==> config.mk <==
export PLATFORM = ihp-sg13g2
export DESIGN_NAME = hack_program_loader
export DESIGN_NICKNAME = d
export VERILOG_FILES = /design/src/rtl/hack_program_loader.sv
export SDC_FILE = /design/constraint.sdc
export NUM_CORES = 1
export LEC_CHECK = 0
export ABC_AREA = 0
export CAP_MARGIN = 10
export CORE_MARGIN = 25
export CORE_UTILIZATION = 40
export CTS_CLUSTER_SIZE = 5
export DETAILED_ROUTE_END_ITERATION = 16
export DONT_BUFFER_PORTS = 1
export PLACE_DENSITY = 0.67
export SYNTH_ARGS = -nofsm -noshare
export SYNTH_HDL_FRONTEND = slang
export SYNTH_SLANG_ARGS = --single-unit
==> constraint.sdc <==
create_clock -name clk -period 1.8 [get_ports clk]
set_clock_uncertainty 0.1 [all_clocks]
set_input_delay 0.18 -clock clk [delete_from_list [all_inputs] [get_ports clk]]
set_output_delay 0.18 -clock clk [all_outputs]
set_load 0.005 [all_outputs]
==> src/rtl/hack_program_loader.sv <==
// hack_program_loader: streams a byte-wide program image into the instruction
// ROM, packing bytes big-endian into DATA_W-bit words written from address 0.
// The CPU is held in reset while loading and for RST_HOLD cycles afterwards.
// Optional feature macro: CHECKSUM_EN (image checksum compared against exp_sum).
module hack_program_loader #(
  parameter int DATA_W   = 16,
  parameter int BYTE_W   = 8,
  parameter int ADDR_W   = 15,
  parameter int DEPTH    = 16384,
  parameter int RST_HOLD = 4
) (
  input  logic              clk,
  input  logic              rst,
  input  logic              load_start,
  input  logic [BYTE_W-1:0] in_data,
  input  logic              in_valid,
  input  logic              in_last,
  output logic              in_ready,
  input  logic [DATA_W-1:0] exp_sum,
  output logic [ADDR_W-1:0] rom_addr,
  output logic [DATA_W-1:0] rom_data,
  output logic              rom_we,
  output logic              rom_sel,
  output logic              cpu_rst,
  output logic [ADDR_W:0]   words_loaded,
  output logic              err,
  output logic [DATA_W-1:0] checksum
);

  localparam int BPW    = DATA_W / BYTE_W;
  localparam int CNT_W  = (BPW > 1) ? $clog2(BPW) : 1;
  localparam int HOLD_W = (RST_HOLD > 1) ? $clog2(RST_HOLD) : 1;
  localparam logic [CNT_W-1:0]  LAST_BYTE = CNT_W'(BPW - 1);
  localparam logic [HOLD_W-1:0] HOLD_END  = HOLD_W'(RST_HOLD - 1);
  localparam logic [ADDR_W:0]   DEPTH_L   = (ADDR_W + 1)'(DEPTH);

  typedef enum logic [1:0] {
    IDLE = 2'd0,
    LOAD = 2'd1,
    HOLD = 2'd2,
    RUN  = 2'd3
  } state_t;

  state_t              state_r;
  logic [CNT_W-1:0]    byte_cnt_r;
  logic [HOLD_W-1:0]   hold_cnt_r;
  logic [DATA_W-1:0]   acc_r;

  logic                start_s;
  logic                accept_s;
  logic                word_done_s;
  logic                overflow_s;
  logic                chk_bad_s;
  logic                fail_s;
  logic [DATA_W-1:0]   word_s;
  logic [DATA_W-1:0]   sum_next_s;
  logic                unused_s;

  // exp_sum only matters when the checksum feature is built in
  assign unused_s = ^exp_sum;

  // Byte acceptance, word assembly and end-of-image decisions
  always_comb begin
    start_s     = load_start && (state_r != LOAD);
    accept_s    = in_valid && in_ready && (state_r == LOAD);
    word_done_s = accept_s && (in_last || (byte_cnt_r == LAST_BYTE));
    // words_loaded doubles as the next word index; it saturates at DEPTH
    overflow_s  = (words_loaded >= DEPTH_L);
    word_s      = acc_r;
    for (int k = 0; k < BPW; k++) begin
      if (byte_cnt_r == CNT_W'(k)) begin
        word_s[DATA_W-1-k*BYTE_W -: BYTE_W] = in_data;
      end else begin
        word_s[DATA_W-1-k*BYTE_W -: BYTE_W] = acc_r[DATA_W-1-k*BYTE_W -: BYTE_W];
      end
    end
`ifdef CHECKSUM_EN
    sum_next_s = overflow_s ? checksum : (checksum + word_s);
    chk_bad_s  = in_last && (sum_next_s != exp_sum);
`else
    sum_next_s = {DATA_W{1'b0}};
    chk_bad_s  = 1'b0;
`endif
    fail_s = err || overflow_s || chk_bad_s;
  end

  // Loader FSM with registered ROM, handshake and CPU-reset outputs
  always_ff @(posedge clk or posedge rst) begin
    if (rst) begin
      state_r      <= IDLE;
      byte_cnt_r   <= '0;
      hold_cnt_r   <= '0;
      acc_r        <= '0;
      in_ready     <= 1'b0;
      rom_addr     <= '0;
      rom_data     <= '0;
      rom_we       <= 1'b0;
      rom_sel      <= 1'b0;
      cpu_rst      <= 1'b1;
      words_loaded <= '0;
      err          <= 1'b0;
      checksum     <= '0;
    end else begin
      rom_we <= 1'b0;
      if (start_s) begin
        state_r      <= LOAD;
        in_ready     <= 1'b1;
        rom_sel      <= 1'b1;
        cpu_rst      <= 1'b1;
        byte_cnt_r   <= '0;
        hold_cnt_r   <= '0;
        acc_r        <= '0;
        words_loaded <= '0;
        err          <= 1'b0;
        checksum     <= '0;
      end else begin
        case (state_r)
          IDLE: begin
            cpu_rst  <= 1'b1;
            rom_sel  <= 1'b0;
            in_ready <= 1'b0;
          end
          LOAD: begin
            cpu_rst <= 1'b1;
            rom_sel <= 1'b1;
            if (word_done_s) begin
              acc_r      <= '0;
              byte_cnt_r <= '0;
              if (overflow_s) begin
                err <= 1'b1;
              end else begin
                rom_we       <= 1'b1;
                rom_addr     <= words_loaded[ADDR_W-1:0];
                rom_data     <= word_s;
                words_loaded <= words_loaded + (ADDR_W + 1)'(1);
                checksum     <= sum_next_s;
              end
              if (in_last) begin
                // rom_sel stays high through the write cycle on either path
                in_ready <= 1'b0;
                if (fail_s) begin
                  err     <= 1'b1;
                  state_r <= IDLE;
                end else begin
                  hold_cnt_r <= '0;
                  state_r    <= HOLD;
                end
              end else begin
                in_ready <= 1'b1;
              end
            end else if (accept_s) begin
              acc_r      <= word_s;
              byte_cnt_r <= byte_cnt_r + CNT_W'(1);
              in_ready   <= 1'b1;
            end else begin
              in_ready <= 1'b1;
            end
          end
          HOLD: begin
            in_ready <= 1'b0;
            if (hold_cnt_r == HOLD_END) begin
              state_r <= RUN;
              cpu_rst <= 1'b0;
              rom_sel <= 1'b0;
            end else begin
              hold_cnt_r <= hold_cnt_r + HOLD_W'(1);
              cpu_rst    <= 1'b1;
              rom_sel    <= 1'b1;
            end
          end
          RUN: begin
            cpu_rst  <= 1'b0;
            rom_sel  <= 1'b0;
            in_ready <= 1'b0;
          end
          default: begin
            state_r  <= IDLE;
            cpu_rst  <= 1'b1;
            rom_sel  <= 1'b0;
            in_ready <= 1'b0;
          end
        endcase
      end
    end
  end

endmodule

# ---- Word-level counts from Yosys, hierarchy flattened
# Cells that the tools add are included.
dict set report word_totals {
  out_inout_bits 68
  wordCells 99
  reg_bits 89
}
dict set report op_classes {
  add_sub_neg 3
  n_mux 49
  eq_ne 11
  n_reduce_logical 20
  order_cmp 1
  n_bitwise 2
}
# operator n
set ops {}
lappend ops {{2-to-1 mux 16 bit} 12}
lappend ops {{2-to-1 mux 1 bit} 20}
lappend ops {{2-to-1 mux 2 bit} 10}
lappend ops {{adder 16 x 1 -> 16 bit, second input constant} 1}
lappend ops {{greater-or-equal comparator 16 x 15 -> 1 bit, second input constant} 1}
lappend ops {{2-to-1 mux 8 bit} 2}
lappend ops {{!= test 3 bit, second input constant} 5}
lappend ops {{one-hot mux 2 bit (2 select lines)} 2}
lappend ops {{AND reduction 4 bit} 2}
lappend ops {{equality test 2 bit, second input constant} 3}
lappend ops {{one-hot mux 1 bit (3 select lines)} 2}
lappend ops {{nonzero test 3 bit} 2}
lappend ops {{AND reduction 5 bit} 1}
lappend ops {{logical AND 1 bit} 4}
lappend ops {{AND reduction 2 bit} 2}
lappend ops {{nonzero test 2 bit} 2}
lappend ops {{OR reduction 2 bit} 2}
lappend ops {{AND reduction 3 bit} 1}
lappend ops {{OR reduction 3 bit} 1}
lappend ops {{adder 2 x 1 -> 2 bit, second input constant} 1}
lappend ops {{equality test 2 x 1 -> 1 bit, second input constant} 1}
lappend ops {{zero test 2 bit} 1}
lappend ops {{logical OR 1 bit} 2}
lappend ops {{!= test 2 x 1 -> 1 bit, second input constant} 1}
lappend ops {{4 further kinds} 5}

# ---- Logic depth before layout (Yosys ltp)
# Gate-level depths: netlist (run 1).
dict set report logic_depth {
  word_depth 7
  depth_mapped 7
  depth_no_buf 4
}

# ---- Worst setup path before layout (run 1)
# OpenSTA, ideal clock, no wires.
dict set report synth_path {
  kind {register to register}
  start {register state_r[1]}
  end {register rom_addr[5]}
  synth_period_minus_slack_ns 1.161
  path_stages_with_launch 7
  path_buffers 3
  setup_slack_ns 0.639
  t_required_ns 1.578
  t_arrival_ns 0.939
  path_cell_list {dfrbpq_1 > nand2b_1 > buf_4 > nor4_2 > buf_2 > buf_4 > mux2_1}
}
dict set report synth_via {
  elab_chain_cells 4
  word_cells_on_any_way 7
  classes_between {eq/ne (2); bitwise (1); reduce/logical (4)}
}
# item line_no
set synth_rtl {}
lappend synth_rtl {{from (decl)} 44} ;# state_t state_r;
lappend synth_rtl {{from (signal assigned)} 90} ;# state_r <= IDLE;
lappend synth_rtl {{from (signal assigned)} 106} ;# state_r <= LOAD;
lappend synth_rtl {{from (signal assigned)} 143} ;# state_r <= IDLE;
lappend synth_rtl {{equality test 2 x 1 -> 1 bit / != test 2 x 1 -> 1 bit (equally long branches)} {65, 117, 64}}
lappend synth_rtl {{logical AND 1 bit, on equally long branches} {65, 64}}
lappend synth_rtl {{logical AND 1 bit / NOT 1 bit (equally long branches)} -}
lappend synth_rtl {{AND reduction 4 bit (no line) *} -}
lappend synth_rtl {{to (signal assigned)} 133} ;# rom_addr <= words_loaded[ADDR_W-1:0];
lappend synth_rtl {{to (decl)} 20} ;# output logic [ADDR_W-1:0] rom_addr,
# Mark *: on every way between the ends. The rest lies on a longest branch, timed or not.
# A chain may end at the register's enable or synchronous reset.

# ---- Worst setup path after layout (run 1)
dict set report layout_path {
  start {register state_r[0]}
  end {register rom_data[14]}
}
dict set report layout_via {
  elab_chain_cells 4
  word_cells_on_any_way 7
  classes_between {eq/ne (2); bitwise (1); reduce/logical (4)}
}
# item line_no
set layout_rtl {}
lappend layout_rtl {{equality test 2 x 1 -> 1 bit / != test 2 x 1 -> 1 bit (equally long branches)} {65, 117, 64}}
lappend layout_rtl {{logical AND 1 bit, on equally long branches} {65, 64}}
lappend layout_rtl {{logical AND 1 bit / NOT 1 bit (equally long branches)} -}
lappend layout_rtl {{AND reduction 4 bit (no line) *} -}
lappend layout_rtl {{to (signal assigned)} 134} ;# rom_data <= word_s;
lappend layout_rtl {{to (decl)} 21} ;# output logic [DATA_W-1:0] rom_data,
# Marks and branches as above.

==> metrics.txt, run 1 <==
Core Area=0.01481 sq mm; mux cell area share after synthesis=7.175%; Final nets=395; clk sinks=73; DP Cell Count=336; post-synthesis cell area=0.006069 sq mm; routed vias=2288; worst hold path type=primary input to flip-flop; top cells by count, synth=73 x dfrbpq_1, 38 x a21oi_1, 35 x nor2_1, 28 x and2_1, 24 x mux2_1; postcts setup bufs=0; XOR/XNOR Fraction of Synth Area=0.2392%; area leader, netlist=dfrbpq_1; Final Hold Viols=0; run status=finished with violations; share of layout cells above drive strength 1=7.547%; DRT iter0 DRCs=109; grt ovf=0; largest net degree at the start of global routing=17; # setup viols final=0; mean post-synth cell area=18.97 sq um; sequential-to-total area share from yosys stat=58.92%; Req. time, crit path=1910 ps; overall power=4.562 mW; Worst-Skew Late Latency=330 ps; GPL Wtd Cong=0.5177; Die Wd=173.2 um; Pins Over Slew Limit=0; Crit Path Max Fanout=8; Power per Cell Area=675.1 mW/mm^2; leakage=542.7 nW; CTS tree=built; largest cells by area after synthesis=dfrbpq_1 59%, mux2_1 7.2%, a21oi_1 5.7%, nor2_1 4.2%, and2_1 4.2%; CP endpoint kind=flip-flop; Worst slew margin=89.15%; WL/cell=29.20 um; synthesis-to-finish area growth=11.33%; compound-gate portion of the synthesized area=9.266%; Startpoint Class=flip-flop; Via-to-Cell Ratio=6.167; Hold WS=22.23 ps; final wirelength=10830 um; n_taps=0; Final Non-Filler Cells=371; synth warn=1; worst ir drop on vdd=0.01061 V; initial antenna violation count=0; final period utilization=77.06%; io pins=97; hpwl dp=8390 um; DRC viols=0; Final Worst Setup Slack=412.9 ps; area of the die=0.02999 sq mm; post-synth cell types=31; max-fanout violation count=1; ys flop type=dfrbpq_1; Port-buffer cells=0; H-Tree Depth=4; Setup CP Type=flip-flop to flip-flop; Clk Tree Root Cell=buf_4; fin util=45.64%; Synth top area share=58.92%; Clock Pin Slew Worst Setup and Hold Paths=30 ps; GRT Total Usage=5.007%; fin crit period=1387 ps; Crit path arrival time=1490 ps; die height=173.2 um; clock buffer depth=2; Post-Layout Inst Area=0.006757 sq mm; RSZ-0062 raised after global routing=no; failing checks=max-fanout violations; Slew @ Worst Pin=272.0 ps; #FFs+latches synth=73; Routed Antenna Nets=0; Setup TNS=0 ps; First-pass DRT Iterations=4; worst slack at placement=405.7 ps; max cap viols=0; global-route wire length before repair=17010 um; Fmax achieved=720.9 MHz; ant diodes=0; Syn Inst Count=320; Simple-Gate Fraction of Synth Area=18.74%; Post-DP Area=0.006147 sq mm; Row Count=32; TritonCTS Buffers=17; Initial Util=40.99%; vias in the first global route=2440; count leader, synth=dfrbpq_1; largest family of logic cells by synthesized area=simple AND/OR/NAND/NOR gates
[repair_timing]
action                     CTS  global route
setup endpoints to repair    0             0
gates resized for setup      0             0
hold endpoints to repair    31             0
hold buffers                11             0
[state kept, by name, summed over array words and instances, names as in the netlist]
register and flops:
rom_addr 15, acc_r 16, words_loaded 16, state_r 2, in_ready 1, cpu_rst 1, byte_cnt_r 1, err 1
rom_sel 1, rom_data 16, hold_cnt_r 2, rom_we 1
[kinds of logic after synthesis]
family / count (synthesis)
and+or+nand+nor: 124
DFF: 73
xor gates and xnor gates: 1
buffers and inverters: 41
other: 1
AOI/OAI and AO/OA: 56
muxes: 24
[final timing paths]
path / startpoint / end / slack (ps) / cells past startpoint
hold / removal: in_valid / state_r[0]$_DFFE_PP0P_ / 20 / 3
setup / recovery: state_r[0]$_DFFE_PP0P_ / rom_data[14]$_DFFE_PP0P_ / 410 / 7
max in group asynchronous: rst / rom_addr[1]$_DFFE_PP0P_ / 1100 / 3
hold reg to reg: acc_r[7]$_DFFE_PP0P_ / acc_r[7]$_DFFE_PP0P_ / 170 / 1
setup reg to reg: state_r[0]$_DFFE_PP0P_ / rom_data[14]$_DFFE_PP0P_ / 410 / 7
min in group asynchronous: rst / acc_r[7]$_DFFE_PP0P_ / 40 / 1
[area by class of cell]
cell class                 count  area, sq um
clock buffer                  17        391.9
clock inverter                 7        38.10
fill                         839         8049
inverter                      11        59.88
multi-input combinational    205         2150
sequential                    73         3576
tie                           16        116.1
timing repair buffer          42        424.6
[cell usage in the layout (no fill, tap or decap)]
cell type,netlist,layout
a21o_1,11,11
inv_1,11,18
nand3b_1,3,3
nand2b_1,3,3
or2_1,1,1
nor4_2,2,2
nor3_2,1,1
or3_1,1,1
mux2_1,24,24
buf_2,6,3
nand2_2,1,1
o21ai_1,3,3
nor2_1,35,35
xnor2_1,1,1
nand3_1,10,10
nor2b_1,19,19
tielo,1,16
a221oi_1,2,2
nand2_1,4,4
and2_1,28,28
a21oi_1,38,38
and3_1,3,3
and4_1,2,2
dlygate4sd3_1,0,11
nor3_1,4,4
buf_8,2,16
nor2_2,2,2
nand4_1,5,5
buf_4,2,3
dfrbpq_1,73,73
a22oi_1,2,2
buf_1,20,26
[critical path: stages, from the launching register on]
cell      delay (ps)
dfrbpq_1         240
nand2b_1         150
nor4_2           190
buf_4            170
buf_4            140
buf_1            140
nor2_1            60
a21oi_1           60
[power breakdown]
group	internal, mW	switching, mW
registers	2.65	0.173
logic	0.256	0.373
clock network	0.680	0.430
[per-layer routing]
layer	vias up	wire length [um]	share of wire (%)	global-route usage, %
Metal2	1041	5768	53	12.17
Metal3	35	4947	46	8.265
Metal5	-	6	0.055	0
Metal4	4	111	1.0	0
Metal1	1208	-	-	-
Power figures use the tool's default switching activity.
==> run 2, diff against run 1 <==
--- a/config.mk
+++ b/config.mk
@@ -5,14 +5,14 @@
 export SDC_FILE = /design/constraint.sdc
 export NUM_CORES = 1
 export LEC_CHECK = 0
-export ABC_AREA = 0
+export ABC_AREA = 1
 export CAP_MARGIN = 10
 export CORE_MARGIN = 25
 export CORE_UTILIZATION = 40
 export CTS_CLUSTER_SIZE = 5
 export DETAILED_ROUTE_END_ITERATION = 16
 export DONT_BUFFER_PORTS = 1
-export PLACE_DENSITY = 0.67
+export PLACE_DENSITY = 0.65
 export SYNTH_ARGS = -nofsm -noshare
 export SYNTH_HDL_FRONTEND = slang
 export SYNTH_SLANG_ARGS = --single-unit
==> constraint.sdc (replaced) <==
create_clock -name clk -period 1.3 [get_ports clk]
set_clock_uncertainty 0.1 [all_clocks]
set_input_delay 0.13 -clock clk [delete_from_list [all_inputs] [get_ports clk]]
set_output_delay 0.13 -clock clk [all_outputs]
set_load 0.005 [all_outputs]
==> run 2 against run 1 <==
  * Maximum frequency grew 15%
  * Count of clock-buffer cells in the layout is the same
  * Non-clock buffer count grew 25
  * Clock power grew 38%
  * Critical path depth is the same
  * Global-route usage grew 0.37 points
  * Setup slack lost 320 ps
  * The flow still finishes with violations (max-fanout violations)
  * Cell area grew 3.5%
  * Synthesized area shrank 0.99%
  * Critical path type unchanged
  * Wire length grew 2.8%
==> metrics.txt, run 2 <==
run status=finished with violations; failing checks=max-fanout violations; Setup CP Type=flip-flop to flip-flop; DRC viols=0 (unchanged); Core Area=0.01475 sq mm (-0.39%); Sw Share=23.16% (+1.8 points); internal cell power=5.441 mW (+52%); switching pwr=1.641 mW (+68%); CP endpoint kind=flip-flop; Crit. Startpoint=byte_cnt_r$_DFFE_PP0P_; Final nets=447 (+13%); DP Cell Count=386 (+15%); largest net degree at the start of global routing=17 (unchanged); commonest non-fill, non-tap cell in the layout=dfrbpq_1; die height=172.6 um (-0.35%); commonest non-fill, non-tap cells in the layout=73 x dfrbpq_1, 42 x nand2_1, 42 x inv_1, 42 x o21ai_1, 42 x buf_1; Post-DP Area=0.006307 sq mm (+2.6%); WL/cell=26.34 um (-9.8%); sequential-to-total area share from yosys stat=59.51% (+0.59 points); area of the multi-input gates=0.001961 sq mm (-8.8%); Worst slew margin=89.78% (+0.63 points); fin util=47.40% (+1.8 points); Post-Layout Inst Area=0.006991 sq mm (+3.5%); Metal4 Wirelength=70 um (-37%); post-synthesis cell area=0.006009 sq mm (-0.99%); max-fanout violation count=1 (unchanged); Final Non-Filler Cells=423 (+14%); #FFs+latches synth=73 (unchanged); GRT Total Usage=5.374% (+0.37 points); Port-buffer cells=0 (unchanged); R2R Setup Slk=90 ps (-320 ps); share of layout cells above drive strength 1=10.17% (+2.6 points); final period utilization=92.93% (+16 points); worst hold path type=flip-flop to flip-flop; Crit path arrival time=1300 ps (-190 ps); Slew @ Worst Pin=256.4 ps (-15.67 ps); RSZ-0062 raised after global routing=no; Final Hold Viols=0 (unchanged); synthesis-to-finish area growth=16.33%; Storage cell area=0.003576 sq mm (unchanged); Fmax achieved=827.8 MHz (+15%); fill count=864 (+3.0%); FF-to-FF End=acc_r[12]$_DFFE_PP0P_; Req. time, crit path=1400 ps (-510 ps); Startpoint Class=flip-flop; Pins Over Slew Limit=0 (unchanged); Comb pwr share=21.0% (+7.2 points); DRT iter0 DRCs=124 (+14%); Setup crit end=acc_r[12]$_DFFE_PP0P_; mean post-synth cell area=17.27 sq um (-9.0%); Power per Cell Area=1013 mW/mm^2 (+50%); Clk Tree Root Cell=buf_4; n_taps=0 (unchanged); worst r2r src=byte_cnt_r$_DFFE_PP0P_; Row Count=32 (unchanged); count leader, synth=dfrbpq_1; post-synth cell types=23 (-26%); area of the die=0.02978 sq mm (-0.70%); largest registers=acc_r (16), rom_data (16), words_loaded (16); clk sinks=73 (unchanged); leakage=521.0 nW (-4.0%); area leader, netlist=dfrbpq_1; Syn Inst Count=348 (+8.8%); Worst-Skew Late Latency=330 ps (about the same); cells on worst reg2reg path=7 (unchanged); CTS tree=built; io pins=97 (unchanged); largest cells by area after synthesis=dfrbpq_1 60%, o21ai_1 6.3%, mux2_1 5.7%, nand2_1 5.2%, a21oi_1 3.5%; final wirelength=11140 um (+2.8%); global-route wire length before repair=17460 um (+2.7%); First-pass DRT Iterations=4 (unchanged); Clk network pwr share=21.6% (-2.7 points); top cells by count, synth=73 x dfrbpq_1, 43 x nand2_1, 42 x o21ai_1, 36 x inv_1, 25 x nor2_1; Die Wd=172.6 um (-0.35%); routed vias=2371 (+3.6%); ys flop type=dfrbpq_1; TritonCTS Buffers=17 (unchanged); GPL Wtd Cong=0.4992 (-3.6%); initial antenna violation count=0 (unchanged); fin crit period=1208 ps (-179.0 ps); H-Tree Depth=4 (unchanged); Crit Path Max Fanout=8 (unchanged); Setup TNS=0 ps (unchanged); Initial Util=40.75% (-0.24 points); # setup viols final=0 (unchanged); ant diodes=0 (unchanged); max cap viols=0 (unchanged); DR WL Metal3=5172 um (+4.5%); overall power=7.082 mW (+55%); Synth top area share=59.51% (+0.59 points); Via-to-Cell Ratio=5.605 (-9.1%); Routed Antenna Nets=0 (unchanged); worst ir drop on vdd=0.01400 V (+32%); clock buffer depth=2 (unchanged); vias in the first global route=2513 (+3.0%); Clock Pin Slew Worst Setup and Hold Paths=30 ps (about the same); Reg power frac=57.4% (-4.5 points); Routed Metal2 length=5899 um (+2.3%); grt ovf=0 (unchanged); hpwl dp=8801 um (+4.9%); synth warn=1 (unchanged)
-- run 2: cell count changes after synthesis, sizes merged, moves of 11 or more --
cell	change
o21ai	+39
and2	-28
inv	+27
nand3	+11
nand2	+39
a21oi	-15
-- run 2: routing by layer --
| layer | vias up | part of all wire (%) | track usage (%) |
|---|---|---|---|
| Metal5 | - | 0 | 0 |
| Metal4 | 0 | 0.63 | 0 |
| Metal3 | 23 | 46 | 9.032 |
| Metal2 | 1027 | 53 | 12.87 |
| Metal1 | 1321 | - | - |
-- run 2: repair_timing --
item                       4_1_cts  5_1_grt
hold endpoints to repair        46        0
setup buffers                    0        1
gates resized for setup          0        9
hold buffers                    12        0
setup endpoints to repair        0       32
-- run 2: cell type report --
| type | count | share of cell area [%] |
|---|---|---|
| clock buffers | 17 | 5.606 |
| flip-flops and latches | 73 | 51.15 |
| clock inverters | 7 | 0.5450 |
| multi-input cells | 205 | 28.06 |
| inverters | 38 | 3.037 |
| repair buffers | 67 | 9.940 |
| tie cells | 16 | 1.661 |
-- run 2: worst min path at each step --
stage,cells after the start,from,to
floorplan,1,load_start,cpu_rst$_DFF_PP1_
global placement,1,load_start,cpu_rst$_DFF_PP1_
detailed placement,1,load_start,cpu_rst$_DFF_PP1_
CTS,2,load_start,cpu_rst$_DFF_PP1_
global route,2,load_start,cpu_rst$_DFF_PP1_
finish,1,rom_addr[14]$_DFFE_PP0P_,rom_addr[14]$_DFFE_PP0P_
-- run 2: cell families (layout without fill, tap and decap cells) --
group           after synthesis  count (layout)  synth area share (%)
simple gates                120             120                 16.43
flops                        73              73                 59.51
buf+inv                      69             129                 8.182
compound gates               66              66                 10.02
mux                          19              19                 5.737
other cells                   1              16                0.1208
-- run 2: metrics by stage --
step / setup slack [ps] / hold slack, ps
2_1_floorplan: 189.0 / 88.14
5_1_grt: 2.001 / 191.6
3_5_place_dp: 55.43 / 93.93
6_report: 91.94 / 192.0
3_3_place_gp: 70.34 / 93.96
4_1_cts: 34.19 / 188.3
-- run 2: power groups by stage --
stage | Sequential, mW | Clock (mW) | Combinational, mW
final | 4.06 | 1.53 | 1.49
after global routing | 4.13 | 1.67 | 1.68
after CTS | 4.09 | 1.58 | 1.46
after detailed placement | 4.12 | 0 | 1.42
after global placement | 4.12 | 0 | 1.38
after floorplan | 4.04 | 0 | 1.07
-- run 2: worst max-delay path, stage by stage (launching register included) --
cell and delay [ps]:
dfrbpq_1 180, buf_1 140, buf_1 150, buf_1 170, nor2_1 70, a21oi_1 100, nand3_1 110, o21ai_1 60
==> run 3, diff against run 2 <==
--- a/config.mk
+++ b/config.mk
@@ -7,12 +7,13 @@
 export LEC_CHECK = 0
 export ABC_AREA = 1
 export CAP_MARGIN = 10
-export CORE_MARGIN = 25
+export CORE_MARGIN = 22
 export CORE_UTILIZATION = 40
 export CTS_CLUSTER_SIZE = 5
 export DETAILED_ROUTE_END_ITERATION = 16
 export DONT_BUFFER_PORTS = 1
 export PLACE_DENSITY = 0.65
+export SETUP_SLACK_MARGIN = 0.3
 export SYNTH_ARGS = -nofsm -noshare
 export SYNTH_HDL_FRONTEND = slang
 export SYNTH_SLANG_ARGS = --single-unit
==> run 3 against run 2 <==
  * The run ends with negative hold slack, max-fanout violations unresolved
  * Clock power about the same
  * Critical path depth rose by 3
  * Wire length is 3.8% higher
  * Sequential power hardly changed
  * Final cell count up 7.6%
  * Total power increased by 8.6%
  * Count of clock-buffer cells in the layout unchanged
  * First-iteration DRC count grew 0.81%
  * Sequential cell count unchanged
  * Utilization up 4.1 points
  * Via count increased by 7.5%
  * Register-to-register slack improved by 30 ps
==> metrics.txt, run 3 (synthesis results as in run 2) <==
failing checks=negative hold slack, max-fanout violations; Slew @ Worst Pin=217.7 ps (-38.67 ps); Crit path arrival time=1270 ps (-30 ps); Via-to-Cell Ratio=5.602 (about the same); initial antenna violation count=0 (unchanged); # setup viols final=0 (unchanged); Port-buffer cells=0 (unchanged); n_taps=0 (unchanged); Crit Path Max Fanout=8 (unchanged); area of the die=0.02775 sq mm (-6.8%); DR WL Metal3=5245 um (+1.4%); fill count=819 (-5.2%); Clk network pwr share=20.1% (-1.5 points); grt ovf=0 (unchanged); WL/cell=25.41 um (-3.5%); Final Hold Viols=1 (+1); largest registers=acc_r (16), rom_data (16), words_loaded (16); leakage=502.7 nW (-3.5%); Sw Share=23.37% (+0.20 points); internal cell power=5.895 mW (+8.4%); GRT Total Usage=5.693% (+0.32 points); clock buffer depth=2 (unchanged); Routed Antenna Nets=0 (unchanged); Pins Over Slew Limit=0 (unchanged); share of layout cells above drive strength 1=21.76% (+12 points); commonest non-fill, non-tap cell in the layout=dfrbpq_1; Initial Util=40.59% (-0.16 points); switching pwr=1.798 mW (+9.6%); max cap viols=0 (unchanged); Comb pwr share=26.9% (+5.9 points); First-pass DRT Iterations=4 (unchanged); CP endpoint kind=flip-flop; Top Layer Used=Metal5; Clk Tree Root Cell=buf_4; DP Cell Count=388 (+0.52%); hpwl dp=8371 um (-4.9%); Cell Chain, Critical Path=inv_4 > nand2_2 > nor2_2 > buf_1 > buf_2 > nand2b_1 > buf_8 > buf_16 > nand3_1 > o21ai_1; global-route wire length before repair=17610 um (+0.86%); TritonCTS Buffers=17 (unchanged); worst stage delay on the critical path=190 ps (about the same); H-Tree Depth=4 (unchanged); quantity of hold-fixing buffers added after cts=11 (-1); Hold WS=-21.26 ps (-213.3 ps); largest net degree at the start of global routing=17 (unchanged); Setup TNS=0 ps (unchanged); die height=166.6 um (-3.5%); Metal4 Wirelength=84 um (+20%); Reg power frac=53.0% (-4.4 points); fin crit period=1174 ps (-33.93 ps); Final nets=479 (+7.2%); RSZ-0062 raised after global routing=yes; fin util=51.51% (+4.1 points); max-fanout violation count=1 (unchanged); clk sinks=73 (unchanged); Core Area=0.01481 sq mm (+0.39%); Final Worst Setup Slack=125.9 ps (+33.93 ps); routed vias=2549 (+7.5%); Final Non-Filler Cells=455 (+7.6%); synthesis-to-finish area growth=26.90%; Critical-path top delay cell=dfrbpq_2; Req. time, crit path=1390 ps (about the same); DRT iter0 DRCs=125 (+0.81%); Die Wd=166.6 um (-3.5%); Setup CP Type=flip-flop to flip-flop; ant diodes=0 (unchanged); GPL Wtd Cong=0.5283 (+5.8%); Worst-Skew Late Latency=330 ps (about the same); Row Count=32 (unchanged); vias in the first global route=2531 (+0.72%); DRC viols=0 (unchanged); run status=finished with violations; Worst slew margin=91.32% (+1.5 points); worst hold path type=primary input to flip-flop; Startpoint Class=flip-flop; io pins=97 (unchanged); Power per Cell Area=1009 mW/mm^2 (-0.41%); worst slack at placement=-31.44 ps (-86.87 ps); final period utilization=90.32% (-2.6 points); commonest non-fill, non-tap cells in the layout=70 x dfrbpq_1, 52 x buf_1, 42 x o21ai_1, 39 x inv_1, 30 x nand2_1; Fmax achieved=851.7 MHz (+2.9%); final wirelength=11560 um (+3.8%); Routed Metal2 length=6199 um (+5.1%); Clock Pin Slew Worst Setup and Hold Paths=30 ps (about the same); CTS tree=built; worst ir drop on vdd=0.01844 V (+32%)
run 3: cell types whose count changed in the layout (fill, tap and decap cells not counted), sizes merged:
cell,before,now
buf,72,105
dlygate4sd3,12,11
run 3: repair_timing:
action,in CTS,in global routing
cloned,0,0
pin swaps,15,12
endpoints found under the setup margin,67,70
setup buffers,18,14
gates resized for setup,53,20
endpoints found under the hold margin,60,1
run 3: layout make-up:
type | instances | area [sq um] | area share (%)
repair buffers | 99 | 1199 | 15.73
clock buffers | 17 | 391.9 | 5.139
multi-input cells | 205 | 2074 | 27.19
flip-flops and latches | 73 | 3582 | 46.97
tie cells | 16 | 116.1 | 1.523
clock inverters | 7 | 38.10 | 0.4996
inverters | 38 | 225.0 | 2.950
run 3: through the flow:
| step | cell area [sq um] | hold slack [ps] | total power [mW] |
|---|---|---|---|
| 2_1_floorplan | 6174 | 88.14 | 5.125 |
| 3_3_place_gp | 6356 | 94.46 | 5.536 |
| 3_5_place_dp | 6356 | 92.92 | 5.573 |
| 6_report | 7626 | -21.26 | 7.694 |
| 5_1_grt | 7626 | -35.99 | 8.094 |
| 4_1_cts | 7425 | -93.35 | 7.637 |
run 3: worst paths after layout:
| kind | startpoint | to | slack (ps) | cells after the start |
|---|---|---|---|---|
| min in group asynchronous | rst | rom_addr[7]$_DFFE_PP0P_ | 260 | 2 |
| max in group asynchronous | rst | rom_data[13]$_DFFE_PP0P_ | 400 | 4 |
| max | state_r[1]$_DFFE_PP0P_ | acc_r[10]$_DFFE_PP0P_ | 130 | 10 |
| min | in_valid | err$_DFFE_PP0P_ | -20 | 5 |
| max reg2reg | state_r[1]$_DFFE_PP0P_ | acc_r[10]$_DFFE_PP0P_ | 130 | 10 |
| min reg2reg | rom_addr[14]$_DFFE_PP0P_ | rom_addr[14]$_DFFE_PP0P_ | 190 | 1 |
run 3: power by group through the flow:
stage	clock network (mW)	registers, mW	logic (mW)
floorplan	0	4.04	1.09
global placement	0	4.12	1.42
detailed placement	0	4.13	1.45
CTS	1.58	4.11	1.95
global route	1.68	4.14	2.27
finish	1.55	4.08	2.07
run 3: worst max-delay path, delay by kind of cell, from the launching register on:
family	cells	cell delay (ps)
DFF	1	190
AOI/OAI and AO/OA	1	60
buffers and inverters	5	390
and+or+nand+nor	4	300
run 3: layer usage:
metal | up-vias | track usage, %
Metal3 | 39 | 9.258
Metal1 | 1375 | -
Metal4 | 8 | 0
Metal2 | 1127 | 14.07
Metal5 | - | 0
